[config.mk]
export PLATFORM = asap7
export DESIGN_NAME = prescaled_counter
export DESIGN_NICKNAME = d
export VERILOG_FILES = /design/src/rtl/prescaled_counter.sv
export SDC_FILE = /design/constraint.sdc
export NUM_CORES = 1
export LEC_CHECK = 0
export BUFFER_PORTS_ARGS = -buffer_cell BUFx2_ASAP7_75t_R
export CORE_UTILIZATION = 35
export CORNER = BC
export DETAILED_ROUTE_END_ITERATION = 10
export PLACE_DENSITY = 0.59
export RECOVER_POWER = 100
export SETUP_SLACK_MARGIN = 40.0
export SKIP_LAST_GASP = 1
export SLEW_MARGIN = 20
export SYNTH_ARGS = -nofsm -noshare
export SYNTH_HDL_FRONTEND = slang
export SYNTH_SLANG_ARGS = --single-unit
export TNS_END_PERCENT = 20
[constraint.sdc]
# times in ps, capacitances in fF
create_clock -name clock_i -period 435 [get_ports clock_i]
set_clock_uncertainty 5 [all_clocks]
set_input_delay 21.75 -clock clock_i [delete_from_list [all_inputs] [get_ports clock_i]]
set_output_delay 21.75 -clock clock_i [all_outputs]
set_load 5 [all_outputs]
[src/rtl/prescaled_counter.sv]
// ---------------------------------------------------------------------------
// prescaled_counter
//
// Event counter with a run-time programmable prescaler, up/down direction,
// load/clear and wrap / saturate / one-shot terminal behaviour. Intended for
// timer, watchdog and rate-divider use on the single core clock domain.
//
// Optional feature macro: PRESCALED_COUNTER_CAPTURE_EN
//   When defined, adds capture_i / capture_o. capture_o takes the pre-update
//   count on any edge where capture_i is high (including clear/load edges).
//
// Ports
//   clock_i       in   1               core clock, posedge
//   reset_i       in   1               synchronous, active-high reset
//   enable_i      in   1               advance the prescaler when high
//   clear_i       in   1               count<=0, prescaler<=0, re-arm one-shot
//   load_i        in   1               count<=load_value_i, prescaler<=0, re-arm
//   load_value_i  in   COUNT_WIDTH     value taken on load_i
//   prescale_i    in   PRESCALE_WIDTH  step every prescale_i+1 enabled cycles
//   dir_i         in   1               0 = up, 1 = down
//   mode_i        in   2               00 wrap, 01 saturate, 10 one-shot, 11 wrap
//   limit_i       in   COUNT_WIDTH     up-count terminal (down terminal is 0)
//   count_o       out  COUNT_WIDTH     current count (registered)
//   tick_o        out  1               pulse: a step was taken this edge
//   terminal_o    out  1               pulse: the step was taken at terminal
//   running_o     out  1               one-shot armed; 1 outside one-shot mode
//   capture_i     in   1               (capture build only) snapshot request
//   capture_o     out  COUNT_WIDTH     (capture build only) snapshot register
// ---------------------------------------------------------------------------
module prescaled_counter #(
    parameter int unsigned COUNT_WIDTH    = 16,
    parameter int unsigned PRESCALE_WIDTH = 8
) (
    input  logic                      clock_i,
    input  logic                      reset_i,
    input  logic                      enable_i,
    input  logic                      clear_i,
    input  logic                      load_i,
    input  logic [COUNT_WIDTH-1:0]    load_value_i,
    input  logic [PRESCALE_WIDTH-1:0] prescale_i,
    input  logic                      dir_i,
    input  logic [1:0]                mode_i,
    input  logic [COUNT_WIDTH-1:0]    limit_i,
`ifdef PRESCALED_COUNTER_CAPTURE_EN
    input  logic                      capture_i,
    output logic [COUNT_WIDTH-1:0]    capture_o,
`endif
    output logic [COUNT_WIDTH-1:0]    count_o,
    output logic                      tick_o,
    output logic                      terminal_o,
    output logic                      running_o
);

    localparam int unsigned CW = COUNT_WIDTH;
    localparam int unsigned PW = PRESCALE_WIDTH;

    localparam logic [1:0] MODE_WRAP     = 2'b00;
    localparam logic [1:0] MODE_SATURATE = 2'b01;
    localparam logic [1:0] MODE_ONESHOT  = 2'b10;

    // What a step does to the count register.
    typedef enum logic [2:0] {
        ACT_HOLD       = 3'd0,
        ACT_INC        = 3'd1,
        ACT_DEC        = 3'd2,
        ACT_WRAP_ZERO  = 3'd3,
        ACT_WRAP_LIMIT = 3'd4,
        ACT_STOP       = 3'd5
    } step_act_e;

    // Registered state
    logic [CW-1:0] count_q,    count_d;
    logic [PW-1:0] presc_q,    presc_d;
    logic          tick_q,     tick_d;
    logic          terminal_q, terminal_d;
    logic          running_q,  running_d;

    // Combinational helpers
    logic      step_en_c;
    logic      presc_done_c;
    logic      at_terminal_c;
    step_act_e step_act_c;

    // Step qualification: prescaler only advances while enabled and armed.
    // ">=" lets a lowered prescale_i take effect on the next enabled cycle.
    always_comb begin
        step_en_c    = enable_i & running_q;
        presc_done_c = (presc_q >= prescale_i);
    end

    // Terminal detection; ">=" on the up side also catches loads above limit.
    always_comb begin
        at_terminal_c = 1'b0;
        if (dir_i) begin
            at_terminal_c = (count_q == CW'(0));
        end else begin
            at_terminal_c = (count_q >= limit_i);
        end
    end

    // Decide what a step does given direction, terminal state and mode.
    always_comb begin
        step_act_c = ACT_HOLD;
        if (!at_terminal_c) begin
            step_act_c = dir_i ? ACT_DEC : ACT_INC;
        end else begin
            unique case (mode_i)
                MODE_SATURATE: step_act_c = ACT_HOLD;
                MODE_ONESHOT:  step_act_c = ACT_STOP;
                default:       step_act_c = dir_i ? ACT_WRAP_LIMIT : ACT_WRAP_ZERO;
            endcase
        end
    end

    // Next-state logic; priority clear > load > step (reset is in the register).
    always_comb begin
        count_d    = count_q;
        presc_d    = presc_q;
        tick_d     = 1'b0;
        terminal_d = 1'b0;
        running_d  = running_q;

        // Leaving one-shot mode re-arms so the other modes always run.
        if (mode_i != MODE_ONESHOT) begin
            running_d = 1'b1;
        end

        if (clear_i) begin
            count_d   = CW'(0);
            presc_d   = PW'(0);
            running_d = 1'b1;
        end else if (load_i) begin
            count_d   = load_value_i;
            presc_d   = PW'(0);
            running_d = 1'b1;
        end else if (step_en_c) begin
            if (presc_done_c) begin
                presc_d    = PW'(0);
                tick_d     = 1'b1;
                terminal_d = at_terminal_c;
                unique case (step_act_c)
                    ACT_INC:        count_d = count_q + CW'(1);
                    ACT_DEC:        count_d = count_q - CW'(1);
                    ACT_WRAP_ZERO:  count_d = CW'(0);
                    ACT_WRAP_LIMIT: count_d = limit_i;
                    ACT_STOP:       running_d = 1'b0;
                    default:        count_d = count_q;
                endcase
            end else begin
                presc_d = presc_q + PW'(1);
            end
        end
    end

    // State register
    always_ff @(posedge clock_i) begin
        if (reset_i) begin
            count_q    <= CW'(0);
            presc_q    <= PW'(0);
            tick_q     <= 1'b0;
            terminal_q <= 1'b0;
            running_q  <= 1'b1;
        end else begin
            count_q    <= count_d;
            presc_q    <= presc_d;
            tick_q     <= tick_d;
            terminal_q <= terminal_d;
            running_q  <= running_d;
        end
    end

`ifdef PRESCALED_COUNTER_CAPTURE_EN
    // Snapshot of the count as it stood before this edge's update.
    logic [CW-1:0] capture_q;

    always_ff @(posedge clock_i) begin
        if (reset_i) begin
            capture_q <= CW'(0);
        end else if (capture_i) begin
            capture_q <= count_q;
        end
    end

    assign capture_o = capture_q;
`endif

    assign count_o    = count_q;
    assign tick_o     = tick_q;
    assign terminal_o = terminal_q;
    assign running_o  = running_q;

endmodule

==> impl_metrics.ini, run 1 <==
[outcome]
status = completed

[sta]
tightest_slew_ps = 106
finalCritPeriodShare = 0.899
fin_crit_ps = 391
fmax_mhz = 2560
drv_slew = 0
setup_slack_ps = 43.9
tns_ps = 0
rsz0062_at_grt = false
setup_viol = 0
hold_viol = 0
slew_headroom = 0.668

[synth]
synth-seq-area-share = 0.200
ys_warn_count = 1
yosysMostFrequentCell = INVx1
synth_area_um2 = 39.4
synthTopCellsByCount = INVx1 (30), XNOR2x2 (28), DFFHQNx1 (27)
async_flop_share = 0
synth_area_leaders = DFFHQNx1 (20%), XNOR2x2 (11%), AO221x1 (6.3%)
yosys_register_bits = 27
synth_top_cell_by_area = DFFHQNx1
syn_nets = 377
synth_cell_types = 39
syn_avg_cell_area_um2 = 0.120
synth_ff_type = DFFHQNx1
postSynthCellCount = 328
synth_top_area_share = 0.200

[pwr]
p_leak_nw = 29.5
max-vdd-ir-drop_v = 0.00225
p_total_uw = 300
powerDensity_nw_per_um2 = 6610

[final_layout]
nNetsFinal = 430
post-route-util = 0.408
layout-drive-gt1-share = 0.492
syn_to_final_growth_pct = 15.2
seq_area_um2 = 7.87
n_antenna_cell = 0
num-fill-cells = 597
multiInputGateArea_um2 = 28.1

[placement]
numPortBuffers = 66
hpwlAfterDp_um = 773
dp_slack_ps = 68.9
gp_congestion = 0.581

[clocking]
root_buffer = BUFx2
path_clk_slew_ps = 37
cts_tree = built
numCtsBuffers = 3
ctsResizeCount = 0
clk_path_buf_depth = 2
htree_levels = 1
cts.sinks = 27
worstSkewPairLatency_ps = 40

[routing]
wirelength_um = 991
drcViolationCount = 0
drtPass1Iterations = 4
drt_iter0_markers = 102
dr_total_vias = 3442
viasPerCell = 7.52
drtAntennaViolNets = 0
wl_per_cell_um = 2.16

[global_routing]
grt_max_degree = 22
grt_pass1_vias = 3105
grtUsageTotal = 0.0733
grt-ovfl-total = 0
grt_pass1_wl_um = 1530

[worst_setup_path]
path_class = reg2reg
path_max_fanout = 11
arrival_ps = 428
path_cells = BUFx2 -> AND4x1 -> AND5x1 -> AOI21x1 -> INVx1 -> FAx1 -> INVx1 -> AO221x1 -> AO22x1 -> OA211x2 -> XNOR2x2 -> AO221x1 -> OA211x2 -> OA21x2
endpoint_kind = flip-flop
worstPathRequired_ps = 472
cp_slowest_cell = DFFHQNx1
cp-start-kind = flip-flop
slowest_delay_ps = 41

[floorplan]
chipHeight_um = 12.6
io-pin-count = 67
num_rows = 39
core_um2 = 111
die_area_um2 = 159
die_width_um = 12.6
start_util = 0.354

[run]
maxCapViolCount = 0

[hold_path]
hold_path_class = in2reg
## timing repair
action | CTS | global route
hold buffers | 1 | 0
setup buffers | 0 | 0
endpoints found under the hold margin | 1 | 0
## cells in the final DEF (no fill, tap or decap), types with 12 or more instances in the layout
master and n:
AND2x2 21, AND3x1 21, AO21x1 21, AO221x1 17
BUFx2 76, DFFHQNx1 27, INVx1 31, NAND2x1 13
OA211x2 19, OA21x2 12, OR2x2 12, XNOR2x2 28
## area by class of cell
| class | instances | share of cell area |
|---|---|---|
| multi-input combinational | 244 | 0.618 |
| sequential | 27 | 0.173 |
| timing repair buffer | 74 | 0.119 |
| tap | 78 | 0.0501 |
| inverter | 31 | 0.0298 |
| clock buffer | 4 | 0.00995 |
## worst max-delay path, delay by kind of cell, from the launching register on
kind / cells / cell delay, ps
AOI/OAI and AO/OA: 7 / 146
xor gates and xnor gates: 1 / 25
adders and majority gates: 1 / 34
buffers and inverters: 3 / 70
DFF: 1 / 41
and+or+nand+nor: 2 / 70
## cells by family after synthesis
group           count (synthesis)  share of synthesized area
flops                          27                      0.200
buf+inv                        57                     0.0880
compound gates                101                      0.303
xor+xnor                       32                      0.131
simple gates                  104                      0.253
fa+ha+maj                       7                     0.0251
## power by group
part	switching (mW)	internal (mW)
Sequential	0.00538	0.0973
Combinational	0.0635	0.0778
Clock	0.0310	0.0252
Total	0.0999	0.200
## metrics by stage
step                cell area, um2  hold slack [ps]  std cells
floorplan                     39.4             27.5        328
CTS                           45.6             3.63        458
detailed placement            45.0             42.2        453
finish                        45.4             4.79        458
global route                  45.4             2.95        458
global placement              45.0             41.7        453
## registers in the layout, summed over array words and instances (netlist names)
register / cells
running_o: 1
terminal_o: 1
tick_o: 1
count_o: 16
presc_q: 8
## routing by layer
layer  GRT usage  routed length [um]
M7             0                   0
M6             0                   0
M5        0.0209                  33
M4        0.0168                  95
M3         0.140                 462
M2         0.180                 399
## path summary, 6_finish.rpt
kind                                        from          end  slack, ps  cells after the start
worst max-delay path                  count_o[6]   count_o[8]         44                     14
worst min-delay path            load_value_i[13]  count_o[13]          5                      3
worst max register to register        count_o[6]   count_o[8]         44                     14
worst min register to register        presc_q[5]   presc_q[5]         46                      2
No activity file was read; power rests on OpenSTA's default activity.
==> run 2: changes to the inputs <==
- CELL_PAD_IN_SITES_DETAIL_PLACEMENT: not set -> 2
- CELL_PAD_IN_SITES_GLOBAL_PLACEMENT: not set -> 2
- PLACE_DENSITY: 0.59 -> 0.85
==> impl_metrics.ini, run 2 (synthesized netlist as in run 1, its figures left out) <==
[worst_setup_path]
slowest_delay_ps = 66
endpoint_kind = flip-flop
cp-start-kind = flip-flop
path_cells = AND4x1 -> AND5x1 -> AOI21x1 -> INVx1 -> FAx1 -> INVx1 -> AO221x1 -> AO22x1 -> OA211x2 -> OA211x2 -> XNOR2x1 -> AO221x1 -> AO32x1
cp_slowest_cell = DFFHQNx1
path_max_fanout = 11
path_class = reg2reg
worstPathRequired_ps = 462
arrival_ps = 426

[clocking]
worstSkewPairLatency_ps = 42
path_clk_slew_ps = 40
clk_path_buf_depth = 2
cts.sinks = 27
cts_tree = built
htree_levels = 1
postCtsSetupRepairBufs = 0
cts_hold_buf = 1
ctsResizeCount = 0
numCtsBuffers = 3
root_buffer = BUFx2

[final_layout]
finalNonFillerCells = 460
final_cell_area_um2 = 45.6
final_common_cell = BUFx2
nNetsFinal = 432
num-fill-cells = 738
n_antenna_cell = 0
syn_to_final_growth_pct = 15.7
final_cell_mix = BUFx2 (78), INVx1 (31), XNOR2x2 (28)
largest_register_ffs = 16
multiInputGateArea_um2 = 27.9
layout-drive-gt1-share = 0.492
seq_area_um2 = 7.87

[pwr]
powerDensity_nw_per_um2 = 7040
p_leak_nw = 29.9
max-vdd-ir-drop_v = 0.00355

[sta]
slew_headroom = 0.663
tns_ps = 0
tightest_slew_ps = 108
rsz0062_at_grt = false
fin_crit_ps = 399
setup_viol = 0
finalCritPeriodShare = 0.917
drv_slew = 0
fmax_mhz = 2510
hold_viol = 0
setup_slack_ps = 36.3

[floorplan]
die_width_um = 12.6
start_util = 0.354
die_area_um2 = 159
num_rows = 39
core_um2 = 111
chipHeight_um = 12.6
io-pin-count = 67

[placement]
hpwlAfterDp_um = 876
dp_cells = 455
placed_cell_area_um2 = 45.2
gp_congestion = 0.579
numPortBuffers = 66
dp_slack_ps = 59.1

[global_routing]
grt-ovfl-total = 0
grt_pass1_wl_um = 1740
grt_max_degree = 22
grt_pass1_vias = 3347
grtUsageTotal = 0.0842

[routing]
drcViolationCount = 0
wl_per_cell_um = 2.47
viasPerCell = 7.74
drtPass1Iterations = 4
drtAntennaViolNets = 0
drt_iter0_markers = 85
wirelength_um = 1140
dr_total_vias = 3562

[hold_path]
hold_path_class = in2reg

[run]
maxCapViolCount = 0

[outcome]
status = completed
==> run 2: changes by cell type in the layout (fill, tap and decap cells not counted) <==
cell	delta
AND5x1	+1
BUFx24	+1
BUFx2	+2
BUFx12	-1
AND5x2	-1
==> run 2: worst paths after layout <==
check              startpoint          end  slack (ps)  cells after the start
max                count_o[6]  count_o[12]          36                     13
min          load_value_i[11]  count_o[11]           3                      3
max reg2reg        count_o[6]  count_o[12]          36                     13
min reg2reg        presc_q[4]   presc_q[4]          46                      2
==> run 2: per-layer routing <==
| metal | vias to the layer above | GRT usage | wire (um) |
|---|---|---|---|
| M6 | 0 | 0 | 0 |
| M7 | - | 0 | 0 |
| M2 | 2002 | 0.198 | 463 |
| M4 | 45 | 0.0143 | 75 |
| M3 | 206 | 0.171 | 558 |
| M1 | 1309 | - | - |
| M5 | 0 | 0.0262 | 40 |
==> run 2: layout make-up <==
class,instances,share of cell area
clock buffer,4,0.0144
inverter,31,0.0297
multi-input combinational,244,0.612
sequential,27,0.173
tap,78,0.0499
timing repair buffer,76,0.122
==> run 2: worst max-delay path, delay by kind of cell (launching register included) <==
| kind | cells | cell delay [ps] |
|---|---|---|
| and+or+nand+nor | 2 | 73 |
| adders and majority gates | 1 | 33 |
| AOI/OAI and AO/OA | 7 | 146 |
| xor gates and xnor gates | 1 | 17 |
| buffers and inverters | 2 | 46 |
| DFF | 1 | 66 |
==> run 2: metrics by stage <==
step / util / total power [mW] / hold slack [ps]
final: 0.409 / 0.321 / 3.14
after global routing: 0.409 / 0.330 / 0.000659
after CTS: 0.412 / 0.322 / 1.70
after detailed placement: 0.406 / 0.250 / 42.1
after global placement: 0.406 / 0.248 / 42.0
after floorplan: - / 0.225 / 27.5
==> run 2: power by group <==
| group | internal, mW | switching, mW |
|---|---|---|
| clock network | 0.0404 | 0.0346 |
| registers | 0.0974 | 0.00471 |
| logic | 0.0781 | 0.0661 |
==> run 3: changes to the inputs <==
- ABC_AREA: not set -> 1
- MAX_ROUTING_LAYER: not set -> M5
- PLACE_DENSITY: 0.85 -> 0.84
- TNS_END_PERCENT: 20 -> not set
==> impl_metrics.ini, run 3 <==
[synth]
yosys_register_bits = 27
synth_top_cell_by_area = DFFHQNx1
synth_area_leaders = DFFHQNx1 (16%), OAI21x1 (10%), NAND2x1 (9.3%)
syn_nets = 499
async_flop_share = 0
postSynthCellCount = 450
syn_avg_cell_area_um2 = 0.109
yosysMostFrequentCell = INVx1
synth_top_area_share = 0.160
synth_cell_types = 36
synth_area_um2 = 49.1
synthTopCellsByCount = INVx1 (67), NAND2x1 (52), NOR2x1 (45)
synth_ff_type = DFFHQNx1
synth-seq-area-share = 0.160
ys_warn_count = 1

[worst_setup_path]
critPathLaunch = count_o[14]
reg2reg_depth = 15
reg2reg_from = count_o[14]
arrival_ps = 409
cp_slowest_cell = DFFHQNx1
worstPathRequired_ps = 462
r2r_setup_slack_ps = 53
path_class = reg2reg
slowest_delay_ps = 58
path_cells = INVx1 -> NAND2x1 -> OAI21x1 -> AOI211x1 -> NAND3x1 -> INVx1 -> AND2x2 -> OAI21x1 -> AOI21x1 -> NOR2x1 -> OAI21x1 -> NAND2x2 -> INVx1 -> NAND2x1 -> AOI21x1
path_max_fanout = 21
worstSetupEndpoint = count_o[9]
cp-start-kind = flip-flop
endpoint_kind = flip-flop
r2r_end = count_o[9]

[final_layout]
layout-drive-gt1-share = 0.333
largest_register_ffs = 16
num-fill-cells = 969
final_cell_mix = BUFx2 (83), INVx1 (74), NAND2x1 (52)
syn_to_final_growth_pct = 14.6
n_antenna_cell = 0
final_common_cell = BUFx2
nNetsFinal = 569
seq_area_um2 = 7.87
multiInputGateArea_um2 = 36.1

[floorplan]
start_util = 0.360
chipHeight_um = 13.9
num_rows = 43
core_um2 = 137
die_area_um2 = 192
die_width_um = 13.9
io-pin-count = 67

[sta]
setup_viol = 0
fmax_mhz = 2620
tns_ps = 0
slew_headroom = 0.537
finalCritPeriodShare = 0.878
drv_slew = 0
hold_viol = 1
rsz0062_at_grt = false
tightest_slew_ps = 148
fin_crit_ps = 382
hold_ws_ps = -0.336

[routing]
drtPass1Iterations = 2
viasPerCell = 6.58
wirelength_um = 1350
dr_total_vias = 3980
wl_per_cell_um = 2.23
drt_iter0_markers = 37
drcViolationCount = 0
drtAntennaViolNets = 0

[clocking]
numCtsBuffers = 3
postCtsSetupRepairBufs = 0
htree_levels = 1
root_buffer = BUFx4
ctsResizeCount = 0
cts.sinks = 27
clk_path_buf_depth = 2
worstSkewPairLatency_ps = 44
path_clk_slew_ps = 25
cts_tree = built
cts_hold_buf = 15

[run]
maxCapViolCount = 0

[global_routing]
grt_pass1_wl_um = 2130
grtUsageTotal = 0.114
grt_pass1_vias = 4034
grt_max_degree = 22
grt-ovfl-total = 0

[pwr]
powerDensity_nw_per_um2 = 5960
max-vdd-ir-drop_v = 0.00157
p_leak_nw = 35.2

[hold_path]
hold_path_class = in2reg
hold_depth = 4

[outcome]
violations = hold timing
status = finished, violations left

[placement]
gp_congestion = 0.587
hpwlAfterDp_um = 1110
numPortBuffers = 66
## run 3: cell types whose count changed after synthesis, sizes merged, moves of 16 or more
| cell | before | now |
|---|---|---|
| OA211 | 19 | 0 |
| AO221 | 17 | 1 |
| INV | 31 | 75 |
| XNOR2 | 31 | 5 |
| NAND2 | 13 | 57 |
| NOR2 | 4 | 46 |
| OAI21 | 4 | 42 |
| XOR2 | 1 | 29 |
| AOI21 | 4 | 35 |
## run 3: critical path, delay by kind of cell (launching register included)
| family | cells | cell delay [ps] |
|---|---|---|
| AO/OA/AOI/OAI | 6 | 105 |
| buffers and inverters | 3 | 78 |
| flip-flops | 1 | 58 |
| AND/OR/NAND/NOR | 6 | 116 |
## run 3: worst min-delay path by stage
stage	from	endpoint	slack (ps)
floorplan	load_i	count_o[15]	30
global placement	running_o	running_o	42
detailed placement	running_o	running_o	43
CTS	limit_i[0]	count_o[0]	0.2
global route	mode_i[0]	running_o	0.4
finish	mode_i[0]	running_o	-0.3
## run 3: layout make-up
type,instances,area share
clock buffer,3,0.00543
clock inverter,1,0.00207
inverter,75,0.0585
multi-input combinational,329,0.641
sequential,27,0.140
tap,86,0.0445
timing repair buffer,84,0.109
## run 3: power by group
| group | internal (mW) | total (mW) | switching, mW |
|---|---|---|---|
| Combinational | 0.0773 | 0.178 | 0.101 |
| Clock | 0.0192 | 0.0555 | 0.0364 |
| Sequential | 0.0966 | 0.102 | 0.00553 |
| Total | 0.193 | 0.336 | 0.143 |
## run 3: cells by family after synthesis
kind of cell               synth area share
buffers and inverters                 0.105
DFF                                   0.160
and+or+nand+nor                       0.309
adders and majority gates            0.0122
xor gates and xnor gates              0.112
AOI/OAI and AO/OA                     0.301
## run 3: metrics by stage
step	utilization	setup slack, ps	area [um2]	cells	power (mW)
floorplan	-	139	49.1	450	0.254
global placement	0.402	89.9	55.0	586	0.280
detailed placement	0.402	83.7	55.0	586	0.282
CTS	0.414	77.2	56.5	605	0.338
global route	0.412	34.3	56.3	605	0.348
finish	0.412	53.2	56.3	605	0.336
## run 3: layer usage
metal	share of wire	wire (um)	global-route usage	up-vias
M1	-	-	-	1585
M2	0.43	584	0.205	2219
M3	0.50	669	0.183	138
M4	0.047	63	0.0146	38
M5	0.023	31	0.0182	0
M6	0	0	-	0
M7	0	0	-	-
